$ cat config.mk
export PLATFORM = ihp-sg13g2
export DESIGN_NAME = phy_tx_arbiter
export DESIGN_NICKNAME = d
export VERILOG_FILES = /design/src/rtl/phy_tx_arbiter.sv
export SDC_FILE = /design/constraint.sdc
export NUM_CORES = 1
export LEC_CHECK = 0
export BUFFER_PORTS_ARGS = -buffer_cell sg13g2_buf_2
export CAP_MARGIN = 10
export CORE_ASPECT_RATIO = 1.25
export CORE_UTILIZATION = 34
export DETAILED_ROUTE_END_ITERATION = 10
export PLACE_DENSITY_LB_ADDON = 0.2
export SYNTH_ARGS = -nofsm -noshare
export SYNTH_HDL_FRONTEND = slang
export SYNTH_SLANG_ARGS = --single-unit
$ cat constraint.sdc
create_clock -name clk_f -period 1.1 [get_ports clk_f]
set_input_delay 0.165 -clock clk_f [delete_from_list [all_inputs] [get_ports clk_f]]
set_output_delay 0.165 -clock clk_f [all_outputs]
set_load 0.05 [all_outputs]
$ cat src/rtl/phy_tx_arbiter.sv
// Two-requester burst arbiter feeding a registered word stream to PHY_TX.
// Optional idle comma fill: define TX_ARB_IDLE_FILL_EN.
module phy_tx_arbiter #(
    parameter int unsigned MAX_BURST = 4,
    parameter logic [31:0] IDLE_WORD = 32'hBCBC_BCBC
) (
    input  logic        clk_f,
    input  logic        reset,
    input  logic        link_en,
    input  logic        valid_0,
    input  logic [31:0] data_0,
    output logic        ready_0,
    input  logic        valid_1,
    input  logic [31:0] data_1,
    output logic        ready_1,
    output logic [31:0] data_out,
    output logic        valid_out,
    output logic        grant_id
);

    typedef enum logic [1:0] {StIdle, StServe0, StServe1} state_e;

    localparam logic [3:0] BurstMax = 4'(MAX_BURST);

    state_e      state_q, state_d;
    logic [3:0]  cnt_q, cnt_d;
    logic        last_q, last_d;
    logic [31:0] data_q, data_d;
    logic        valid_q, valid_d;
    logic        gid_q, gid_d;

    logic serve_id, valid_cur, valid_oth, accept, arb_any, arb_sel, grant_end;

    always_comb begin
        serve_id  = (state_q == StServe1);
        valid_cur = serve_id ? valid_1 : valid_0;
        valid_oth = serve_id ? valid_0 : valid_1;
        ready_0   = (state_q == StServe0) & link_en & valid_0;
        ready_1   = (state_q == StServe1) & link_en & valid_1;
        accept    = ready_0 | ready_1;
        arb_any   = valid_0 | valid_1;
        // On a tie the requester not served last wins.
        arb_sel   = (valid_0 & valid_1) ? ~last_q : valid_1;
        grant_end = ~valid_cur | ((cnt_q + 4'd1) == BurstMax);
    end

    always_comb begin
        state_d = state_q;
        cnt_d   = cnt_q;
        last_d  = last_q;
        if (!link_en) begin
            state_d = StIdle;
            cnt_d   = '0;
        end else if (state_q == StIdle) begin
            if (arb_any) begin
                state_d = arb_sel ? StServe1 : StServe0;
                cnt_d   = '0;
            end
        end else begin
            if (accept) begin
                last_d = serve_id;
                cnt_d  = cnt_q + 4'd1;
            end
            // A lone requester re-arbitrates through IDLE, leaving one gap word.
            if (grant_end) begin
                cnt_d   = '0;
                state_d = valid_oth ? (serve_id ? StServe0 : StServe1) : StIdle;
            end
        end
    end

    always_comb begin
        data_d  = data_q;
        valid_d = 1'b0;
        gid_d   = gid_q;
        if (accept) begin
            data_d  = serve_id ? data_1 : data_0;
            valid_d = 1'b1;
            gid_d   = serve_id;
        end else begin
`ifdef TX_ARB_IDLE_FILL_EN
            data_d  = IDLE_WORD;
            valid_d = link_en;
`endif
        end
    end

    always_ff @(posedge clk_f or posedge reset) begin
        if (reset) begin
            state_q <= StIdle;
            cnt_q   <= '0;
            last_q  <= 1'b1;
            data_q  <= IDLE_WORD;
            valid_q <= 1'b0;
            gid_q   <= 1'b0;
        end else begin
            state_q <= state_d;
            cnt_q   <= cnt_d;
            last_q  <= last_d;
            data_q  <= data_d;
            valid_q <= valid_d;
            gid_q   <= gid_d;
        end
    end

    assign data_out  = data_q;
    assign valid_out = valid_q;
    assign grant_id  = gid_q;

endmodule
==> results of run 1 <==
routing by layer:
layer   routed length (um)  vias to the layer above  part of all wire, %  GRT usage [%]
Metal1                   -                     1082                    -              -
Metal2                5336                      793                   60          17.18
Metal3                3536                        8                   40          9.325
Metal4                  49                        0                 0.55              0
Metal5                   0                        -                    0              0
logic make-up after synthesis:
| logic type | Yosys count | share of synthesized area (%) |
|---|---|---|
| simple gates | 31 | 7.593 |
| buf+inv | 88 | 16.46 |
| compound gates | 81 | 21.72 |
| flops | 41 | 54.23 |
power groups by stage:
stage	registers [uW]	clock network, uW	logic, uW
floorplan	2890	0	724
global placement	2650	0	1450
detailed placement	2650	0	1460
CTS	2630	683	1470
global route	2660	757	1560
finish	2630	659	1450
path summary, 6_finish.rpt:
check | start | to | slack, ns | depth (start not counted)
min | data_1[24] | data_out[24]$_DFFE_PP0P_ | 0.13 | 3
min reg2reg | data_out[22]$_DFFE_PP0P_ | data_out[22]$_DFFE_PP0P_ | 0.30 | 2
max | state_q[0]$_DFFE_PP0P_ | ready_0 | 0.08 | 4
max reg2reg | state_q[0]$_DFFE_PP0P_ | data_out[27]$_DFFE_PP1P_ | 0.10 | 7
max in group asynchronous | reset | grant_id$_DFFE_PP0P_ | 0.57 | 4
min in group asynchronous | reset | data_out[19]$_DFFE_PP1P_ | 0.28 | 2
per-stage QoR:
stage               cells  setup slack, ns
floorplan             241          0.01285
global placement      363          0.08765
detailed placement    363          0.07073
CTS                   378          0.01120
global route          381       -0.0002137
finish                381          0.07871
cell usage after synthesis, drive strengths merged:
cell type  instances  share of area, %
nand2b             7               1.7
nand3b             2              0.69
nand4              1              0.29
nand2              1              0.20
a221oi             1              0.39
nor2               7               1.4
inv               75                11
dfrbpq            41                54
a21oi              8               2.0
a22oi             34                10
nor4               1              0.29
buf               13               5.3
nand3              3              0.73
a21o               1              0.34
o21ai             37               9.1
and2               7               1.7
nor2b              2              0.59
final cells by class:
type	count	area, um^2
inverter	75	413.7
timing repair buffer	137	1312
sequential	41	2010
fill	687	5509
clock buffer	9	130.6
clock inverter	7	38.10
multi-input combinational	112	1092
critical path: cells and delay by family, from the launching register on:
| family | cells | cell delay, ns |
|---|---|---|
| and+or+nand+nor | 2 | 0.23 |
| DFF | 1 | 0.21 |
| buffers and inverters | 2 | 0.20 |
state kept, by name (all words and copies together) (netlist names):
register and cells:
cnt_q 4, data_out 32, grant_id 1, last_q 1, state_q 2, valid_out 1
repair_timing:
| item | 4_1_cts | 5_1_grt |
|---|---|---|
| endpoints found under the setup margin | 2 | 4 |
| resized for setup | 8 | 4 |
| hold buffers | 0 | 0 |
| setup buffers | 0 | 3 |
| hold endpoints to repair | 0 | 0 |
==> results.sh, run 1 <==
export IMPL_outcome="finished clean"
export IMPL_dr_first_iter_drc_count=136
export IMPL_placementRows=30
export IMPL_ant_nets=0
export IMPL_ys_ff_latch=41
export IMPL_cts_max_level=3
export IMPL_finalSetupViolCount=0
export IMPL_ir_drop_mv=9.042
export IMPL_synth_area_per_cell_um2=15.37
export IMPL_hold_violations=0
export IMPL_p_sw_uw=1435
export IMPL_synth_area_um2=3705
export IMPL_start_util_pct=35.27
export IMPL_gp_congestion=0.5484
export IMPL_path_class="flip-flop to output port"
export IMPL_p_sw_share_pct=30.27
export IMPL_die_w_um=128.4
export IMPL_grt_pass1_vias=2002
export IMPL_nets=445
export IMPL_cp_start_kind="flip-flop"
export IMPL_min_path_type="input pin to flip-flop"
export IMPL_yosysSeqAreaShare_pct=54.23
export IMPL_path_cells="and2_2 > and2_2 > buf_4 > buf_8"
export IMPL_power_sequential_fraction_pct=55.5
export IMPL_setup_tns_ns=0
export IMPL_max_cap_violations=0
export IMPL_syn2layout_area_growth_pct=34.87
export IMPL_period_needed_ns=1.021
export IMPL_die_height_um=151.7
export IMPL_place_detailed_hpwl_um=7324
export IMPL_antenna_found_initial=0
export IMPL_track_usage_pct=6.451
export IMPL_viasPerCell=4.942
export IMPL_grt_pass1_wl_um=13440
export IMPL_post_drt_wl_per_cell_um=23.41
export IMPL_yosysWarningCount=1
export IMPL_p_leak_uw=0.3625
export IMPL_cts_buffers=9
export IMPL_insertion_delay_ns=0.23
export IMPL_clock_sinks=41
export IMPL_dieArea_um2=19480
export IMPL_cts_reportedPaths_clkPinSlew_ns=0.04
export IMPL_num_antenna_cells=0
export IMPL_holdWs_ns=0.1326
export IMPL_root_buffer="buf_4"
export IMPL_min_period_over_period_pct=92.84
export IMPL_final_area_um2=4997
export IMPL_drtPass1Iterations=4
export IMPL_cts_max_path_buffers=2
export IMPL_coreArea_um2=10510
export IMPL_combPwrFrac_pct=30.6
export IMPL_drive_gt1_share_pct=34.91
export IMPL_tap_cells=0
export IMPL_syn_nets=310
export IMPL_crit_fanout=6
export IMPL_worstMarginPinSlew_ns=0.1834
export IMPL_arrival_ns=0.86
export IMPL_syn_inst=241
export IMPL_place_area_um2=4766
export IMPL_route_detailed_drc=0
export IMPL_grt_start_max_net_pins=9
export IMPL_pin_count=105
export IMPL_vias=1883
export IMPL_cts_tree="built"
export IMPL_intPower_uw=3304
export IMPL_critPathSlowestCell="dfrbpq_2"
export IMPL_ys_types=22
export IMPL_power_uw=4740
export IMPL_slew_violations=0
export IMPL_skew_ns=0.004009
export IMPL_cp_end_kind="output port"
export IMPL_cp_required_ns=0.94
export IMPL_drt_wl_total_um=8921
export IMPL_final_common_cell="buf_2"
export IMPL_rsz0062_at_grt="yes"
export IMPL_pwr_share_clk_pct=13.9
export IMPL_power_density_nw_per_um2=948.6
export IMPL_max_stage_delay_ns=0.21
export IMPL_relSlewSlack_pct=92.69
export IMPL_fin_util_pct=47.56
export IMPL_fmax_ghz=0.9792
export IMPL_portBuffers=104
export IMPL_path_common_cell="and2_2"
export IMPL_fanout_violations=0
export IMPL_final_cell_mix="buf_2 (109), inv_1 (81), dfrbpq_1 (40), o21ai_1 (37), a22oi_1 (34)"
export IMPL_overflow=0
Power figures use the tool's default switching activity.
==> run 2, diff against run 1 <==
==> constraint.sdc (replaced) <==
create_clock -name clk_f -period 1.3 [get_ports clk_f]
set_input_delay 0.195 -clock clk_f [delete_from_list [all_inputs] [get_ports clk_f]]
set_output_delay 0.195 -clock clk_f [all_outputs]
set_load 0.05 [all_outputs]
==> run 2 against run 1 <==
  * Total power is 16% lower
  * Worst hold slack improved by 0.030 ns
  * Routed wire length decreased by 1.9%
  * Cell area down 2.7%
  * Clock skew increased by 0.0019 ns
  * Sequential share of layout area rose by 1.1 points
  * Via count shrank 1.3%
  * Global-route usage down 0.094 points
  * Non-clock buffer count down 6
  * Core utilization decreased by 1.3 points
  * Clock power shrank 14%
  * Highest routed layer unchanged
==> results.sh, run 2 (synthesis gave the netlist of run 1 again) <==
export IMPL_power_density_nw_per_um2=822.5
export IMPL_max_cap_violations=0
export IMPL_p_leak_uw=0.3693
export IMPL_crit_fanout=8
export IMPL_fanout_violations=0
export IMPL_dieArea_um2=19480
export IMPL_num_antenna_cells=0
export IMPL_rsz0062_at_grt="no"
export IMPL_min_period_over_period_pct=92.36
export IMPL_post_drt_wl_per_cell_um=23.35
export IMPL_combPwrFrac_pct=30.1
export IMPL_worst_r2r_startpoint="state_q[0]$_DFFE_PP0P_"
export IMPL_hold_violations=0
export IMPL_p_sw_uw=1212
export IMPL_period_needed_ns=1.201
export IMPL_ant_nets=0
export IMPL_gp_congestion=0.5292
export IMPL_cts_tree="built"
export IMPL_intPower_uw=2785
export IMPL_outcome="finished clean"
export IMPL_grt_start_max_net_pins=9
export IMPL_drt_wl_total_um=8755
export IMPL_place_detailed_hpwl_um=7253
export IMPL_hold_start="valid_0"
export IMPL_place_ws_ns=0.1421
export IMPL_pwr_share_clk_pct=14.2
export IMPL_syn2layout_area_growth_pct=31.19
export IMPL_dr_first_iter_drc_count=83
export IMPL_pin_count=105
export IMPL_cts_max_path_buffers=2
export IMPL_insertion_delay_ns=0.23
export IMPL_cts_max_level=3
export IMPL_root_buffer="buf_4"
export IMPL_p_sw_share_pct=30.32
export IMPL_worst_path_buf_inv=2
export IMPL_cts_reportedPaths_clkPinSlew_ns=0.05
export IMPL_path_cells="and2_1 > and2_2 > buf_1 > buf_2"
export IMPL_drive_gt1_share_pct=32.80
export IMPL_min_path_type="input pin to flip-flop"
export IMPL_slew_violations=0
export IMPL_arrival_ns=1.01
export IMPL_critPathSlowestCell="dfrbpq_2"
export IMPL_ir_drop_mv=6.260
export IMPL_setup_slack_ns=0.09929
export IMPL_nets=439
export IMPL_antenna_found_initial=0
export IMPL_tap_cells=0
export IMPL_grt_pass1_wl_um=13320
export IMPL_postCtsSetupRepairBufs=0
export IMPL_final_common_cell="buf_2"
export IMPL_max_stage_delay_ns=0.23
export IMPL_cp_startpoint="state_q[0]$_DFFE_PP0P_"
export IMPL_worstMarginPinSlew_ns=0.2371
export IMPL_skew_ns=0.005959
export IMPL_overflow=0
export IMPL_path_class="flip-flop to output port"
export IMPL_die_w_um=128.4
export IMPL_clock_sinks=41
export IMPL_route_detailed_drc=0
export IMPL_power_sequential_fraction_pct=55.7
export IMPL_cp_top_family="simple AND/OR/NAND/NOR gates"
export IMPL_largest_reg_flops=32
export IMPL_fmax_ghz=0.8328
export IMPL_grt_pass1_vias=1958
export IMPL_start_util_pct=35.27
export IMPL_cts_buffers=9
export IMPL_cp_required_ns=1.11
export IMPL_vias=1858
export IMPL_final_cell_mix="buf_2 (108), inv_1 (81), dfrbpq_1 (40), o21ai_1 (37), a22oi_1 (34)"
export IMPL_drtPass1Iterations=4
export IMPL_cp_end_kind="output port"
export IMPL_cp_start_kind="flip-flop"
export IMPL_portBuffers=104
export IMPL_die_height_um=151.7
export IMPL_track_usage_pct=6.357
export IMPL_setup_tns_ns=0
export IMPL_relSlewSlack_pct=90.54
export IMPL_viasPerCell=4.955
export IMPL_placementRows=30
export IMPL_finalSetupViolCount=0
export IMPL_coreArea_um2=10510
## run 2: final cells by class
class | instances | area (um^2)
clock buffers | 9 | 130.6
flip-flops and latches | 41 | 2010
multi-input cells | 112 | 1089
inverters | 75 | 413.7
clock inverters | 7 | 38.10
fillers | 684 | 5645
repair buffers | 131 | 1179
## run 2: per-stage QoR
step / instance area (um^2) / total power, uW / hold slack, ns / utilization [%] / std cells
2_1_floorplan: 3705 / 3060 / 0.2805 / - / 241
5_1_grt: 4861 / 4184 / 0.1427 / 46.27 / 375
3_5_place_dp: 4688 / 3469 / 0.2936 / 44.63 / 359
3_3_place_gp: 4688 / 3462 / 0.2909 / 44.63 / 359
6_report: 4861 / 3998 / 0.1629 / 46.27 / 375
4_1_cts: 4859 / 4043 / 0.1441 / 46.25 / 375
## run 2: worst paths after layout
path,endpoint,slack (ns),cells after the start
max,ready_0,0.1,4
min,state_q[0]$_DFFE_PP0P_,0.16,3
max reg2reg,data_out[3]$_DFFE_PP1P_,0.25,6
min reg2reg,data_out[17]$_DFFE_PP0P_,0.30,2
max in group asynchronous,data_out[13]$_DFFE_PP1P_,0.68,3
min in group asynchronous,state_q[1]$_DFFE_PP0P_,0.31,2
## run 2: routing by layer
layer | routed length [um] | global-route usage (%) | up-vias
Metal5 | 0 | 0 | -
Metal4 | 124 | 0 | 0
Metal3 | 3255 | 8.574 | 17
Metal2 | 5376 | 17.69 | 776
Metal1 | - | - | 1065
## run 2: worst register-to-register path, delay by kind of cell, from the launching register on
family	cells	stage delay, ns
AOI/OAI and AO/OA	2	0.15
buffers and inverters	2	0.26
DFF	1	0.23
and+or+nand+nor	2	0.28
## run 2: power by group through the flow
stage	sequential, uW	clock (uW)	combinational, uW
2_1_floorplan	2450	0	613
3_3_place_gp	2250	0	1220
3_5_place_dp	2250	0	1220
4_1_cts	2230	588	1220
5_1_grt	2250	642	1290
6_report	2230	568	1200
## run 2: what timing repair did
action | in CTS | in global routing
gates resized for setup | 1 | 1
endpoints found under the setup margin | 1 | 1
gates cloned | 0 | 0
hold buffers | 0 | 0
==> run 3, diff against run 2 <==
--- a/config.mk
+++ b/config.mk
@@ -5,6 +5,7 @@
 export SDC_FILE = /design/constraint.sdc
 export NUM_CORES = 1
 export LEC_CHECK = 0
+export ABC_AREA = 1
 export BUFFER_PORTS_ARGS = -buffer_cell sg13g2_buf_2
 export CAP_MARGIN = 10
 export CORE_ASPECT_RATIO = 1.25
==> run 3 against run 2 <==
  * Worst setup slack better by 0.015 ns
  * Global-route usage is 0.31 points lower
  * Clock skew is 0.0033 ns lower
  * Routed wire length is 1.3% higher
  * Sequential cell count stayed put
  * Sequential power is 14% higher
  * Final cell count is 6.4% higher
  * Die area is 1.5% higher
  * Critical endpoint unchanged
  * Highest routed layer unchanged
==> results.sh, run 3 <==
export IMPL_fin_util_pct=47.30
export IMPL_ys_ff_latch=41
export IMPL_cts_max_path_buffers=2
export IMPL_arrival_ns=0.99
export IMPL_pin_count=105
export IMPL_nets=463
export IMPL_yosysWarningCount=1
export IMPL_ir_drop_mv=12.94
export IMPL_drive_gt1_share_pct=32.33
export IMPL_cts_max_level=3
export IMPL_final_area_um2=5020
export IMPL_cp_required_ns=1.11
export IMPL_fanout_violations=0
export IMPL_num_antenna_cells=0
export IMPL_rsz0062_at_grt="no"
export IMPL_cp_top_family="buffers and inverters"
export IMPL_path_cells="nand4_1 > inv_2 > buf_2"
export IMPL_period_needed_ns=1.185
export IMPL_dr_wl_metal3_um=4279
export IMPL_final_cell_mix="buf_2 (111), nand2_1 (94), nand3_1 (41), dfrbpq_1 (41), inv_1 (35)"
export IMPL_placementRows=30
export IMPL_setup_tns_ns=0
export IMPL_p_leak_uw=0.3698
export IMPL_power_density_nw_per_um2=1032
export IMPL_drt_wl_total_um=8868
export IMPL_die_w_um=129.3
export IMPL_yosysSeqAreaShare_pct=53.17
export IMPL_multiInputGateArea_um2=1446
export IMPL_max_cap_violations=0
export IMPL_route_detailed_drc=0
export IMPL_tap_cells=0
export IMPL_clock_sinks=41
export IMPL_viasPerCell=5.078
export IMPL_crit_fanout=6
export IMPL_path_class="flip-flop to output port"
export IMPL_die_height_um=152.9
export IMPL_synth_area_um2=3778
export IMPL_gp_congestion=0.5209
export IMPL_dr_first_iter_drc_count=70
export IMPL_grt_pass1_wl_um=13050
export IMPL_outcome="finished clean"
export IMPL_antenna_found_initial=0
export IMPL_fmax_ghz=0.8436
export IMPL_wl_metal4_um=64
export IMPL_coreArea_um2=10610
export IMPL_ant_nets=0
export IMPL_syn_nets=328
export IMPL_regArea_um2=2009
export IMPL_syn2layout_area_growth_pct=32.90
export IMPL_drtPass1Iterations=4
export IMPL_grt_pass1_vias=2114
export IMPL_worst_path_buf_inv=2
export IMPL_holdBufCountCts=0
export IMPL_final_common_cell="buf_2"
export IMPL_dieArea_um2=19760
export IMPL_worstMarginPinSlew_ns=0.2305
export IMPL_insertion_delay_ns=0.23
export IMPL_fillers=684
export IMPL_min_period_over_period_pct=91.18
export IMPL_grt_start_max_net_pins=9
export IMPL_cp_start_kind="flip-flop"
export IMPL_root_buffer="buf_4"
export IMPL_max_stage_delay_ns=0.24
export IMPL_synth_most_common_cell="nand2_1"
export IMPL_syn_inst=259
export IMPL_synth_area_per_cell_um2=14.59
export IMPL_synthTopCellsByCount="nand2_1 (94), dfrbpq_1 (41), nand3_1 (41)"
export IMPL_start_util_pct=35.59
export IMPL_place_detailed_hpwl_um=7159
export IMPL_synth_top_area_share_pct=53.17
export IMPL_post_drt_wl_per_cell_um=22.23
export IMPL_finalSetupViolCount=0
export IMPL_synth_largest_area_cell="dfrbpq_1"
export IMPL_hold_violations=0
export IMPL_synthTopCellsByArea="dfrbpq_1 (53%), nand2_1 (18%), nand3_1 (9.8%), o21ai_1 (5.5%), inv_1 (4.2%)"
export IMPL_cts_reportedPaths_clkPinSlew_ns=0.05
export IMPL_ys_types=22
export IMPL_portBuffers=104
export IMPL_track_usage_pct=6.047
export IMPL_slew_violations=0
export IMPL_overflow=0
export IMPL_vias=2026
export IMPL_worst_r2r_startpoint="state_q[0]$_DFFE_PP0P_"
export IMPL_cts_tree="built"
export IMPL_cp_end_kind="output port"
export IMPL_largest_reg_flops=32
export IMPL_relSlewSlack_pct=90.81
export IMPL_cts_buffers=9
export IMPL_hold_start="data_1[22]"
export IMPL_ys_flop_type="dfrbpq_1"
export IMPL_place_area_um2=4814
export IMPL_cp_startpoint="state_q[0]$_DFFE_PP0P_"
export IMPL_wl_metal2_um=4524
export IMPL_min_path_type="input pin to flip-flop"
export IMPL_critPathSlowestCell="dfrbpq_1"
export IMPL_skew_ns=0.002646
run 3: metal layers:
metal | global-route usage, % | vias up | share of wire, %
Metal3 | 10.32 | 16 | 48
Metal5 | 0 | - | 0
Metal1 | - | 1125 | -
Metal2 | 14.16 | 885 | 51
Metal4 | 0 | 0 | 0.72
run 3: logic make-up (layout without fill, tap and decap cells):
group / count (synthesis) / count (layout) / share of synthesized area (%)
simple gates: 145 / 145 / 30.45
xor+xnor: 3 / 3 / 1.153
flops: 41 / 41 / 53.17
compound gates: 27 / 27 / 6.676
buf+inv: 43 / 183 / 8.549
run 3: timing repair:
| action | CTS | global route |
|---|---|---|
| resized for setup | 0 | 3 |
| endpoints found under the setup margin | 0 | 4 |
| setup buffers | 0 | 4 |
run 3: per-stage QoR:
step	std cells	power [uW]	setup WS [ns]	hold WS (ns)
global placement	379	4625	0.1638	0.2830
floorplan	259	3997	0.1828	0.2701
detailed placement	379	4643	0.1320	0.2903
CTS	395	5226	0.06458	0.1459
finish	399	5180	0.1147	0.1565
global route	399	5456	0.01054	0.1407
run 3: power by group:
group	total [uW]	internal [uW]	switching, uW
Sequential	2540	2430	111
Clock	577	271	306
Combinational	2060	608	1450
run 3: cell type report:
class | instances | area share [%]
timing repair buffer | 136 | 24.29
sequential | 41 | 40.01
inverter | 31 | 3.542
clock buffer | 9 | 2.602
clock inverter | 7 | 0.7589
multi-input combinational | 175 | 28.80
run 3: worst paths after layout:
check	to	slack, ns	depth (start not counted)
max	ready_0	0.11	3
min	data_out[22]$_DFFE_PP0P_	0.16	3
max reg2reg	data_out[18]$_DFFE_PP1P_	0.13	6
min reg2reg	data_out[10]$_DFFE_PP1P_	0.30	2
max in group asynchronous	data_out[3]$_DFFE_PP1P_	0.65	4
min in group asynchronous	data_out[24]$_DFFE_PP0P_	0.36	2
run 3: worst reg2reg max path, stage by stage (launching register included):
cell and delay [ns]:
dfrbpq_1 0.24, nand4_1 0.22, o21ai_1 0.11, buf_2 0.16, buf_1 0.15, nand3_1 0.11
o21ai_1 0.06
